[src/rtl/pulse_train_gen_if.sv]
`default_nettype none
// ============================================================================
// Module   : pulse_train_gen_if
// Brief    : Control/status bundle between a pulse-train generator and its user.
// Revision : 1.0 - initial release
// ============================================================================
interface pulse_train_gen_if #(
  parameter int CNT_W = 8
);
  logic             start;
  logic             abort;
  logic [CNT_W-1:0] high_len;
  logic [CNT_W-1:0] low_len;
  logic [CNT_W-1:0] pulse_cnt;
  logic             sig_out;
  logic             busy;
  logic             done;
  logic             rise_strb;
  logic             fall_strb;

  // Controller side: issues commands, observes the waveform.
  modport master (
    output start, abort, high_len, low_len, pulse_cnt,
    input  sig_out, busy, done, rise_strb, fall_strb
  );

  // Generator side.
  modport slave (
    input  start, abort, high_len, low_len, pulse_cnt,
    output sig_out, busy, done, rise_strb, fall_strb
  );
endinterface
`default_nettype wire

[src/rtl/pulse_train_gen.sv]
`default_nettype none
// ============================================================================
// Module   : pulse_train_gen
// Brief    : Programmable pulse-train generator with aligned rise/fall strobes.
// Revision : 1.0 - initial release
// ============================================================================
module pulse_train_gen #(
  parameter int CNT_W = 8
) (
  input  logic              clk,
  input  logic              rst,
  pulse_train_gen_if.slave  bus
);

  localparam logic [CNT_W-1:0] c_zero = '0;
  localparam logic [CNT_W-1:0] c_one  = {{(CNT_W-1){1'b0}}, 1'b1};

  typedef enum logic [1:0] {
    S_IDLE = 2'd0,
    S_HIGH = 2'd1,
    S_LOW  = 2'd2
  } state_t;

  state_t           r_state;
  state_t           w_state_nxt;
  logic [CNT_W-1:0] r_phase_cnt;
  logic [CNT_W-1:0] w_phase_nxt;
  logic [CNT_W-1:0] r_pulses_left;
  logic [CNT_W-1:0] w_pulses_nxt;
  logic [CNT_W-1:0] r_high_m1;
  logic [CNT_W-1:0] w_high_m1_nxt;
  logic [CNT_W-1:0] r_low_m1;
  logic [CNT_W-1:0] w_low_m1_nxt;
  logic             r_sig;
  logic             w_sig_nxt;
  logic             r_busy;
  logic             w_busy_nxt;
  logic             r_done;
  logic             w_done_nxt;
  logic             r_rise;
  logic             r_fall;
  logic             w_start_ok;
  logic [CNT_W-1:0] w_high_len_m1;
  logic [CNT_W-1:0] w_low_len_m1;

  // Phase counters hold "cycles remaining minus one", so a zero length maps
  // to a single cycle and the full-scale length never needs an extra bit.
  assign w_high_len_m1 = (bus.high_len == c_zero) ? c_zero : bus.high_len - c_one;
  assign w_low_len_m1  = (bus.low_len  == c_zero) ? c_zero : bus.low_len  - c_one;
  assign w_start_ok    = bus.start && !bus.abort && (bus.pulse_cnt != c_zero);

  always_ff @(posedge clk or posedge rst) begin
    if (rst) begin
      r_state       <= S_IDLE;
      r_phase_cnt   <= c_zero;
      r_pulses_left <= c_zero;
      r_high_m1     <= c_zero;
      r_low_m1      <= c_zero;
      r_sig         <= 1'b0;
      r_busy        <= 1'b0;
      r_done        <= 1'b0;
      r_rise        <= 1'b0;
      r_fall        <= 1'b0;
    end else begin
      r_state       <= w_state_nxt;
      r_phase_cnt   <= w_phase_nxt;
      r_pulses_left <= w_pulses_nxt;
      r_high_m1     <= w_high_m1_nxt;
      r_low_m1      <= w_low_m1_nxt;
      r_sig         <= w_sig_nxt;
      r_busy        <= w_busy_nxt;
      r_done        <= w_done_nxt;
      r_rise        <= w_sig_nxt & ~r_sig;
      r_fall        <= ~w_sig_nxt & r_sig;
    end
  end

  always_comb begin
    w_state_nxt   = r_state;
    w_phase_nxt   = r_phase_cnt;
    w_pulses_nxt  = r_pulses_left;
    w_high_m1_nxt = r_high_m1;
    w_low_m1_nxt  = r_low_m1;
    w_sig_nxt     = r_sig;
    w_busy_nxt    = r_busy;
    w_done_nxt    = 1'b0;

    case (r_state)
      S_IDLE: begin
        w_sig_nxt  = 1'b0;
        w_busy_nxt = 1'b0;
        if (w_start_ok) begin
          w_state_nxt   = S_HIGH;
          w_high_m1_nxt = w_high_len_m1;
          w_low_m1_nxt  = w_low_len_m1;
          w_pulses_nxt  = bus.pulse_cnt;
          w_phase_nxt   = w_high_len_m1;
          w_sig_nxt     = 1'b1;
          w_busy_nxt    = 1'b1;
        end
      end

      S_HIGH: begin
        if (bus.abort) begin
          w_state_nxt  = S_IDLE;
          w_phase_nxt  = c_zero;
          w_pulses_nxt = c_zero;
          w_sig_nxt    = 1'b0;
          w_busy_nxt   = 1'b0;
        end else if (r_phase_cnt == c_zero) begin
          if (r_pulses_left > c_one) begin
            w_state_nxt  = S_LOW;
            w_pulses_nxt = r_pulses_left - c_one;
            w_phase_nxt  = r_low_m1;
            w_sig_nxt    = 1'b0;
          end else begin
            // Last pulse ends straight into IDLE; no trailing low phase.
            w_state_nxt  = S_IDLE;
            w_pulses_nxt = c_zero;
            w_sig_nxt    = 1'b0;
            w_busy_nxt   = 1'b0;
            w_done_nxt   = 1'b1;
          end
        end else begin
          w_phase_nxt = r_phase_cnt - c_one;
        end
      end

      S_LOW: begin
        if (bus.abort) begin
          w_state_nxt  = S_IDLE;
          w_phase_nxt  = c_zero;
          w_pulses_nxt = c_zero;
          w_sig_nxt    = 1'b0;
          w_busy_nxt   = 1'b0;
        end else if (r_phase_cnt == c_zero) begin
          w_state_nxt = S_HIGH;
          w_phase_nxt = r_high_m1;
          w_sig_nxt   = 1'b1;
        end else begin
          w_phase_nxt = r_phase_cnt - c_one;
        end
      end

      default: begin
        w_state_nxt  = S_IDLE;
        w_phase_nxt  = c_zero;
        w_pulses_nxt = c_zero;
        w_sig_nxt    = 1'b0;
        w_busy_nxt   = 1'b0;
      end
    endcase
  end

  assign bus.sig_out   = r_sig;
  assign bus.busy      = r_busy;
  assign bus.done      = r_done;
  assign bus.rise_strb = r_rise;
  assign bus.fall_strb = r_fall;

endmodule
`default_nettype wire

[src/flat_wrapper.sv]
// flat-port wrapper written by rule: the top's interface ports become plain ports
module pulse_train_gen_flat 
#(
  parameter int CNT_W = 8
)
  (clk, rst, bus_start, bus_abort, bus_high_len, bus_low_len, bus_pulse_cnt, bus_sig_out, bus_busy, bus_done, bus_rise_strb, bus_fall_strb);
  pulse_train_gen_if #(.CNT_W(CNT_W)) bus_i ();
  input  logic clk;
  input  logic rst;
  input wire logic [$bits(bus_i.start)-1:0] bus_start;
  input wire logic [$bits(bus_i.abort)-1:0] bus_abort;
  input wire logic [$bits(bus_i.high_len)-1:0] bus_high_len;
  input wire logic [$bits(bus_i.low_len)-1:0] bus_low_len;
  input wire logic [$bits(bus_i.pulse_cnt)-1:0] bus_pulse_cnt;
  output wire logic [$bits(bus_i.sig_out)-1:0] bus_sig_out;
  output wire logic [$bits(bus_i.busy)-1:0] bus_busy;
  output wire logic [$bits(bus_i.done)-1:0] bus_done;
  output wire logic [$bits(bus_i.rise_strb)-1:0] bus_rise_strb;
  output wire logic [$bits(bus_i.fall_strb)-1:0] bus_fall_strb;
  assign bus_i.start = bus_start;
  assign bus_i.abort = bus_abort;
  assign bus_i.high_len = bus_high_len;
  assign bus_i.low_len = bus_low_len;
  assign bus_i.pulse_cnt = bus_pulse_cnt;
  assign bus_sig_out = bus_i.sig_out;
  assign bus_busy = bus_i.busy;
  assign bus_done = bus_i.done;
  assign bus_rise_strb = bus_i.rise_strb;
  assign bus_fall_strb = bus_i.fall_strb;
  pulse_train_gen #(.CNT_W(CNT_W)) u_core (.clk(clk), .rst(rst), .bus(bus_i));
endmodule
[config.mk]
export PLATFORM = asap7
export DESIGN_NAME = pulse_train_gen_flat
export DESIGN_NICKNAME = d
export VERILOG_FILES = /design/src/rtl/pulse_train_gen_if.sv /design/src/rtl/pulse_train_gen.sv /design/src/flat_wrapper.sv
export SDC_FILE = /design/constraint.sdc
export NUM_CORES = 1
export LEC_CHECK = 0
export BUFFER_PORTS_ARGS = -buffer_cell BUFx4_ASAP7_75t_R
export CAP_MARGIN = 20
export CORE_ASPECT_RATIO = 1.75
export CORE_MARGIN = 2
export CORE_UTILIZATION = 40
export CORNER = TC
export CTS_CLUSTER_SIZE = 8
export DETAILED_ROUTE_END_ITERATION = 7
export RECOVER_POWER = 25
export SYNTH_ARGS = -nofsm -noshare
export SYNTH_HDL_FRONTEND = slang
export SYNTH_SLANG_ARGS = --single-unit
[constraint.sdc]
# times in ps, capacitances in fF
create_clock -name clk -period 450 [get_ports clk]
set_input_delay 67.5 -clock clk [delete_from_list [all_inputs] [get_ports clk]]
set_output_delay 67.5 -clock clk [all_outputs]
set_load 0.5 [all_outputs]
== After elaboration in Yosys (flattened, before gate mapping) ==
Cells that the tools add are included.

* Add/sub/neg operators: 4
* Order comparisons: 1
* Equal/unequal tests: 8
* Mux-type cells: 37
* Bitwise logic cells: 4
* Reductions and logical operators: 13

{| class="wikitable"
|+ Operator list
! operator !! count
|-
| 8-bit 2-to-1 mux || 13
|-
| 8-bit case mux with 3 select lines || 2
|-
| 8-bit by 1-bit subtractor with 8-bit output, second input constant || 4
|-
| 8-bit zero test || 3
|-
| 1-bit 2-to-1 mux || 13
|-
| 2-bit 2-to-1 mux || 6
|-
| 3-bit AND reduction || 3
|-
| 8-bit by 1-bit > comparator with 1-bit output, second input constant || 1
|-
| 8-bit nonzero test || 1
|-
| 3-bit by 2-bit != test with 1-bit output, second input constant || 2
|-
| 1-bit case mux with 3 select lines || 2
|-
| 2-bit case mux with 3 select lines || 1
|-
| 4-bit != test, second input constant || 1
|-
| 2-bit AND reduction || 2
|-
| 3-bit != test, second input constant || 1
|-
| 1-bit AND || 2
|-
| 2-bit by 1-bit == test with 1-bit output, second input constant || 1
|-
| 2-bit == test, second input constant || 1
|-
| 1-bit logical AND || 2
|-
| 2-bit zero test || 1
|-
| 2-bit by 1-bit != test with 1-bit output, second input constant || 1
|-
| 2-bit != test, second input constant || 1
|-
| 1-bit NOT || 2
|-
| 1-bit zero test || 1
|}

* Register bits: 39
* Input port bits: 28
* Output and inout bits: 5
* Word-level logic and storage cells: 77

== Logic depth before layout (Yosys ltp) ==
Gate-level depths: netlist of the first run.

* Word-level depth: 7
* Mapped depth: 8
* Mapped depth without buffers: 5

== Least setup slack after synthesis of the first run ==
Ideal clock, no wire load.

* Kind: flip-flop to flip-flop
* Start: register u_core.r_phase_cnt[0]
* End: register u_core.r_phase_cnt[1]
* Setup time: 19.3 ps
* Data arrival time: 268.4 ps
* Data required time: 430.7 ps
* Setup slack: 162.4 ps
* Stages on the path, launching flop included: 7
* Path buffers: 1
* Clock period less this slack: 287.6 ps
* Path through: DFFASRHQNx1 > AND4x1 > BUFx4f > AND5x2 > NAND2x2 > NAND2x2 > OA31x2

* Longest elaborated chain between the ends: 4
* Elaborated cells between the ends (all ways): 9
* Classes of those cells: add/sub (1); eq/ne (1); mux (5); reduce/logical (2)

{| class="wikitable"
|+ RTL lines
! what !! line !! RTL
|-
| from (decl) || pulse_train_gen.sv:26 || <nowiki>logic [CNT_W-1:0] r_phase_cnt;</nowiki>
|-
| from (signal assigned) || pulse_train_gen.sv:55 || <nowiki>r_phase_cnt <= c_zero;</nowiki>
|-
| from (signal assigned) || pulse_train_gen.sv:66 || <nowiki>r_phase_cnt <= w_phase_nxt;</nowiki>
|-
| 8-bit by 1-bit subtractor with 8-bit output / 8-bit zero test (equally long branches) || - ||
|-
| 8-bit 2-to-1 mux, on equally long branches || pulse_train_gen.sv:136, pulse_train_gen.sv:110 ||
|-
| 8-bit 2-to-1 mux, on equally long branches || pulse_train_gen.sv:130, pulse_train_gen.sv:104 ||
|-
| 8-bit case mux with 3 select lines || pulse_train_gen.sv:88 || <nowiki>case (r_state)</nowiki>
|}

Parallel ways exist; a longest one is shown, timed or not.
A chain may end at the register's enable or synchronous reset.

== Worst setup path after layout of the first run ==
Same ends and word-level chain as after synthesis.

==> results of run 1 <==
[logic make-up after synthesis]
logic type	count (synthesis)	synth area share, %
DFF	39	39.3
buffers and inverters	50	7.80
xor gates and xnor gates	11	4.70
AOI/OAI and AO/OA	90	29.0
other	1	0.116
and+or+nand+nor	75	19.0
[state kept, by name, indices dropped and copies added, names as in the netlist, 2 cells and up]
signal	flops
u_core.r_phase_cnt	8
u_core.r_state	2
u_core.r_low_m1	8
u_core.r_pulses_left	8
u_core.r_high_m1	8
[final cells by class]
cell class                      instances  area (sq um)
Multi-Input combinational cell        176          19.8
Clock buffer                            7         0.758
Inverter                               36          1.59
Timing Repair Buffer                   33          3.34
Sequential cell                        39          14.8
Fill cell                             510          45.1
Tie cell                               39          1.71
Tap cell                               92          2.68
Clock inverter                          1         0.102
[worst paths after layout]
| path | start | endpoint | slack, ps | cells after the start |
|---|---|---|---|---|
| max in group asynchronous | rst | u_core.r_phase_cnt[6]$_DFFE_PP0P_ | 341 | 3 |
| min reg2reg | u_core.r_low_m1[4]$_DFFE_PP0P_ | u_core.r_low_m1[4]$_DFFE_PP0P_ | 56 | 1 |
| min | bus_low_len[0] | u_core.r_low_m1[0]$_DFFE_PP0P_ | 27 | 2 |
| max | u_core.r_phase_cnt[0]$_DFFE_PP0P_ | u_core.r_phase_cnt[1]$_DFFE_PP0P_ | 123 | 5 |
| min in group asynchronous | rst | u_core.bus.fall_strb$_DFF_PP0_ | 70 | 3 |
| max reg2reg | u_core.r_phase_cnt[0]$_DFFE_PP0P_ | u_core.r_phase_cnt[1]$_DFFE_PP0P_ | 123 | 5 |
[routing by layer]
layer | vias to the layer above | wire length (um)
M7 | - | 0
M6 | 0 | 0
M5 | 0 | 16
M4 | 11 | 59
M3 | 113 | 473
M2 | 1483 | 288
M1 | 1041 | -
[metrics by stage]
| stage | setup slack (ps) | utilization, % | hold WS (ps) | cells |
|---|---|---|---|---|
| floorplan | 162 | - | 54.6 | 304 |
| global placement | 123 | 48.9 | 56.8 | 415 |
| detailed placement | 124 | 48.9 | 57.4 | 415 |
| CTS | 124 | 49.8 | 25.7 | 423 |
| global route | 116 | 49.8 | 23.7 | 423 |
| finish | 123 | 49.8 | 26.9 | 423 |
[worst max-delay path, stage by stage, from the launching register on]
cell and delay [ps]:
DFFASRHQNx1 78, AND4x1 73, AND5x2 59, NAND2x2 22
NAND2x2 35, OA31x2 40
[placed cells by master, fill, tap and decap left out, drive strengths merged, types with 2 or more instances in the layout]
| master | synthesis | final |
|---|---|---|
| TIEHI | 1 | 39 |
| OA31 | 2 | 2 |
| NAND2 | 11 | 11 |
| BUF | 14 | 40 |
| OAI21 | 12 | 12 |
| XNOR2 | 7 | 7 |
| OA21 | 8 | 8 |
| AO21 | 19 | 19 |
| AND3 | 19 | 19 |
| AOI21 | 9 | 9 |
| AO211 | 2 | 2 |
| AOI22 | 5 | 5 |
| AO32 | 14 | 14 |
| OR3 | 11 | 11 |
| OA211 | 6 | 6 |
| OAI22 | 8 | 8 |
| OA22 | 2 | 2 |
| XOR2 | 4 | 4 |
| OR4 | 5 | 5 |
| INV | 36 | 37 |
| DFFASRHQN | 39 | 39 |
| NOR2 | 6 | 6 |
| OR2 | 3 | 3 |
| AND4 | 6 | 6 |
| AND2 | 12 | 12 |
[where the power goes]
part / internal, W / total (W) / switching (W)
Sequential: 0.000152 / 0.000196 / 0.0000442
Clock: 0.0000311 / 0.0000664 / 0.0000353
Combinational: 0.000101 / 0.000201 / 0.000100
Total: 0.000283 / 0.000463 / 0.000180
==> reports/metrics.cfg, run 1 <==
[clock_tree]
cts_buffers = 5
root_buffer = BUFx4
cts_setup_buffers = 0
cts_buffer_depth = 2
cts_resized = 0
clkLatencyLatePin_ps = 57
clk_pin_slew_ps = 25
cts_tree = built
cts_sinks = 39
hold_buffers = 0
htree_levels = 2

[job]
maxCapViolCount = 0

[cells_and_area]
drive_gt1_share_pct = 29.3
postLayoutCellArea_sq_um = 44.8
syn2layout_area_growth_pct = 19.2
diodes = 0
nets = 358

[die]
die_y_um = 16.8
rows = 46
core_sq_um = 89.9
die-area_sq_um = 191
die_w_um = 11.3
initial_core_util_pct = 41.8
io_pins = 33

[logic_synthesis]
yosys_warnings = 1
synth_seq_cells = 39
synthTopCellsByCount = DFFASRHQNx1, INVx1, AO21x1
yosys-top-cells-area = DFFASRHQNx1, AO21x1, AO32x1
synth_largest_area_cell = DFFASRHQNx1
ys_types = 39
yosysTopAreaCellShare_pct = 39.3
async_reset_ff_share_pct = 100
syn_inst = 266
syn_avg_cell_area_sq_um = 0.141
netlist_area_sq_um = 37.6
ys.flop_type = DFFASRHQNx1
synth_most_common_cell = DFFASRHQNx1
ys_seq_area_share_pct = 39.3

[timing]
max_slew_margin_pct = 44.6
rsz0062_at_grt = false
setup_violations = 0
tns_ps = 0
finalCritPeriodShare_pct = 72.6
fin_worst_skew_ps = 3.92
period_minus_slack_ps = 327
tightestPinTransition_ps = 177
hold_viol = 0
timing.fmax_mhz = 3060
slew_violations = 0

[outcome]
status = complete, no violations

[drt]
wl_per_cell_um = 1.98
first_pass_iters = 3
via_per_inst = 6.26
drc = 0
drt_iter0_markers = 97
wirelength_um = 836
ant_nets = 0
num_vias = 2648

[setup_path]
crit_fanout = 10
path_class = register to register
cp-start-kind = register
critical_path_required_ps = 490
arrival_ps = 367
crit_path_end_kind = register

[place]
placed_cell_area_sq_um = 43.9
dpl.hpwl_um = 656
io_buffers = 32
place.gp.congestion = 0.583

[global_routing]
grt-busiest-layer = M3
grt_usage_pct = 5.54
grt_pass1_wl_um = 1340
overflow = 0
grt_pass1_vias = 2555
use_m3_pct = 13.0
grt_max_degree = 40
m4_usage_pct = 2.00
m2_usage_pct = 10.1

[power]
ir_drop_mv = 2.30
finalPower_w = 0.000463
leakagePower_nw = 28.3
p_per_area_nw_per_um2 = 10300

[hold_path]
holdCritPathClass = input port to register

No activity file was read; power rests on OpenSTA's default activity.
==> run 2, diff against run 1 <==
Clock period 450 ps to 295 ps, I/O delays scaled along.
==> run 2 against run 1 <==
Against the previous run: die area is the same; register-to-register slack got worse by 100 ps; sequential share of layout area decreased by 1.6 points; first-iteration DRC count shrank 19%; critical path depth is the same; combinational power increased by 83%; non-clock buffer count rose by 21; clock power increased by 88%; global-route usage barely moved; count of clock-buffer cells in the layout up 1; power increased by 67%; critical endpoint is now u_core.r_pulses_left[2]$_DFFE_PP0P_.
==> reports/metrics.cfg, run 2 (synthesis gave the netlist of run 1 again) <==
[hold_path]
hp-start = bus_low_len[0]
holdCritPathClass = input port to register

[timing]
slew_violations = 0  ; unchanged
rsz0062_at_grt = false
tightestPinTransition_ps = 128  ; -49.0 ps
setup_violations = 0  ; unchanged
timing.fmax_mhz = 3630  ; +18%
finalCritPeriodShare_pct = 93.5  ; +21 points
whs_ps = 4.64  ; -22.2 ps
max_slew_margin_pct = 59.9  ; +15 points
tns_ps = 0  ; unchanged
fin_worst_skew_ps = 3.25  ; -0.669 ps
period_minus_slack_ps = 276  ; -51.0 ps
finalWorstSetupSlack_ps = 19.1  ; -104 ps
hold_viol = 0  ; unchanged

[power]
leakagePower_nw = 31.9  ; +13%
clockPowerShare_pct = 16.2  ; +1.9 points
p_per_area_nw_per_um2 = 16500  ; +59%
p_seq_share_pct = 36.1  ; -6.2 points
combPwrFrac_pct = 47.6  ; +4.2 points
ir_drop_mv = 3.20  ; +39%
power.switching_w = 0.000282  ; +57%
p_int_w = 0.000491  ; +73%
swShare_pct = 36.4  ; -2.4 points

[place]
place.gp.congestion = 0.572  ; -1.8%
io_buffers = 32  ; unchanged
preCtsSetupSlack_ps = 15.2  ; -109 ps
dpl.hpwl_um = 696  ; +6.1%

[drt]
wl_per_cell_um = 1.93  ; -2.6%
drc = 0  ; unchanged
wirelength_um = 855  ; +2.3%
first_pass_iters = 4  ; +1
num_vias = 2753  ; +4.0%
ant_nets = 0  ; unchanged
drt_iter0_markers = 79  ; -19%
via_per_inst = 6.20  ; -0.95%

[setup_path]
crit_buf_inv = 0  ; unchanged
arrival_ps = 330  ; -37 ps
r2r_setup_slack_ps = 19  ; -104 ps
critical_path_required_ps = 349  ; -141 ps
crit_path_end_kind = register
crit_fanout = 8  ; -2
path_class = register to register
r2r-start = u_core.r_pulses_left[1]$_DFFE_PP0P_
crit_chain = AND4x1 > AND4x1 > NOR2x1 > AO32x1 > AO32x1
cp_slowest_cell = DFFASRHQNx1
cp-start-kind = register
cpPeakStageDelay_ps = 75  ; -2 ps
cpLargestDelayFamily = simple AND/OR/NAND/NOR gates
startpoint = u_core.r_pulses_left[1]$_DFFE_PP0P_

[clock_tree]
cts_buffer_depth = 2  ; unchanged
hold_buffers = 0  ; unchanged
cts_setup_buffers = 0  ; unchanged
cts_tree = built
cts_buffers = 5  ; unchanged
clkLatencyLatePin_ps = 57  ; about the same
root_buffer = BUFx4
cts_sinks = 39  ; unchanged
htree_levels = 2  ; unchanged
cts_resized = 0  ; unchanged
clk_pin_slew_ps = 23  ; -2 ps

[die]
core_sq_um = 89.9  ; unchanged
io_pins = 33  ; unchanged
die_w_um = 11.3  ; unchanged
initial_core_util_pct = 41.8  ; unchanged
die-area_sq_um = 191  ; unchanged
rows = 46  ; unchanged
die_y_um = 16.8  ; unchanged

[cells_and_area]
fill_cells = 501  ; -1.8%
syn2layout_area_growth_pct = 25.1
most-common-layout-cells = DFFASRHQNx1, TIEHIx1, BUFx4
multiInputGateArea_sq_um = 19.8  ; unchanged
nets = 379  ; +5.9%
drive_gt1_share_pct = 33.5  ; +4.2 points
seqCellArea_sq_um = 14.8  ; unchanged
diodes = 0  ; unchanged

[global_routing]
grt_usage_pct = 5.53  ; -0.012 points
grt-busiest-layer = M3
grt_pass1_vias = 2628  ; +2.9%
m4_usage_pct = 1.87  ; -0.13 points
grt_max_degree = 26  ; -35%
overflow = 0  ; unchanged
m2_usage_pct = 9.63  ; -0.45 points
use_m3_pct = 13.2  ; +0.17 points
grt_pass1_wl_um = 1330  ; -0.67%

[job]
maxCapViolCount = 0  ; unchanged

[outcome]
status = complete, no violations

-- run 2: metrics by stage --
step / cells / utilization, % / area (sq um) / total power (W)
6_report: 444 / 52.3 / 47.0 / 0.000773
5_1_grt: 444 / 52.3 / 47.0 / 0.000800
4_1_cts: 444 / 52.4 / 47.1 / 0.000776
3_5_place_dp: 436 / 51.1 / 45.9 / 0.000651
3_3_place_gp: 436 / 51.1 / 45.9 / 0.000650
2_1_floorplan: 304 / - / 39.2 / 0.000569
-- run 2: final cells by class --
type / count / area share, %
tie: 39 / 3.63
multi-input combinational: 176 / 42.2
tap: 92 / 5.71
timing repair buffer: 54 / 11.3
clock buffer: 8 / 2.39
sequential: 39 / 31.5
inverter: 36 / 3.38
-- run 2: final timing paths --
kind	end	cells after the start
min reg2reg	u_core.r_low_m1[4]$_DFFE_PP0P_	1
max in group asynchronous	u_core.r_state[1]$_DFFE_PP0P_	3
max reg2reg	u_core.r_pulses_left[2]$_DFFE_PP0P_	5
min	u_core.r_low_m1[0]$_DFFE_PP0P_	2
max	u_core.r_pulses_left[2]$_DFFE_PP0P_	5
min in group asynchronous	u_core.bus.rise_strb$_DFF_PP0_	2
-- run 2: routing by layer --
| metal | wire (um) | vias to the layer above |
|---|---|---|
| M3 | 494 | 118 |
| M1 | - | 1083 |
| M2 | 280 | 1534 |
| M5 | 22 | 0 |
| M6 | 0 | 0 |
| M4 | 58 | 18 |
| M7 | 0 | - |
-- run 2: power groups by stage --
stage          clock (W)  sequential, W  combinational (W)
2_1_floorplan          0       0.000281           0.000288
3_3_place_gp           0       0.000284           0.000367
3_5_place_dp           0       0.000284           0.000367
4_1_cts         0.000128       0.000280           0.000368
5_1_grt         0.000133       0.000283           0.000384
6_report        0.000125       0.000279           0.000368
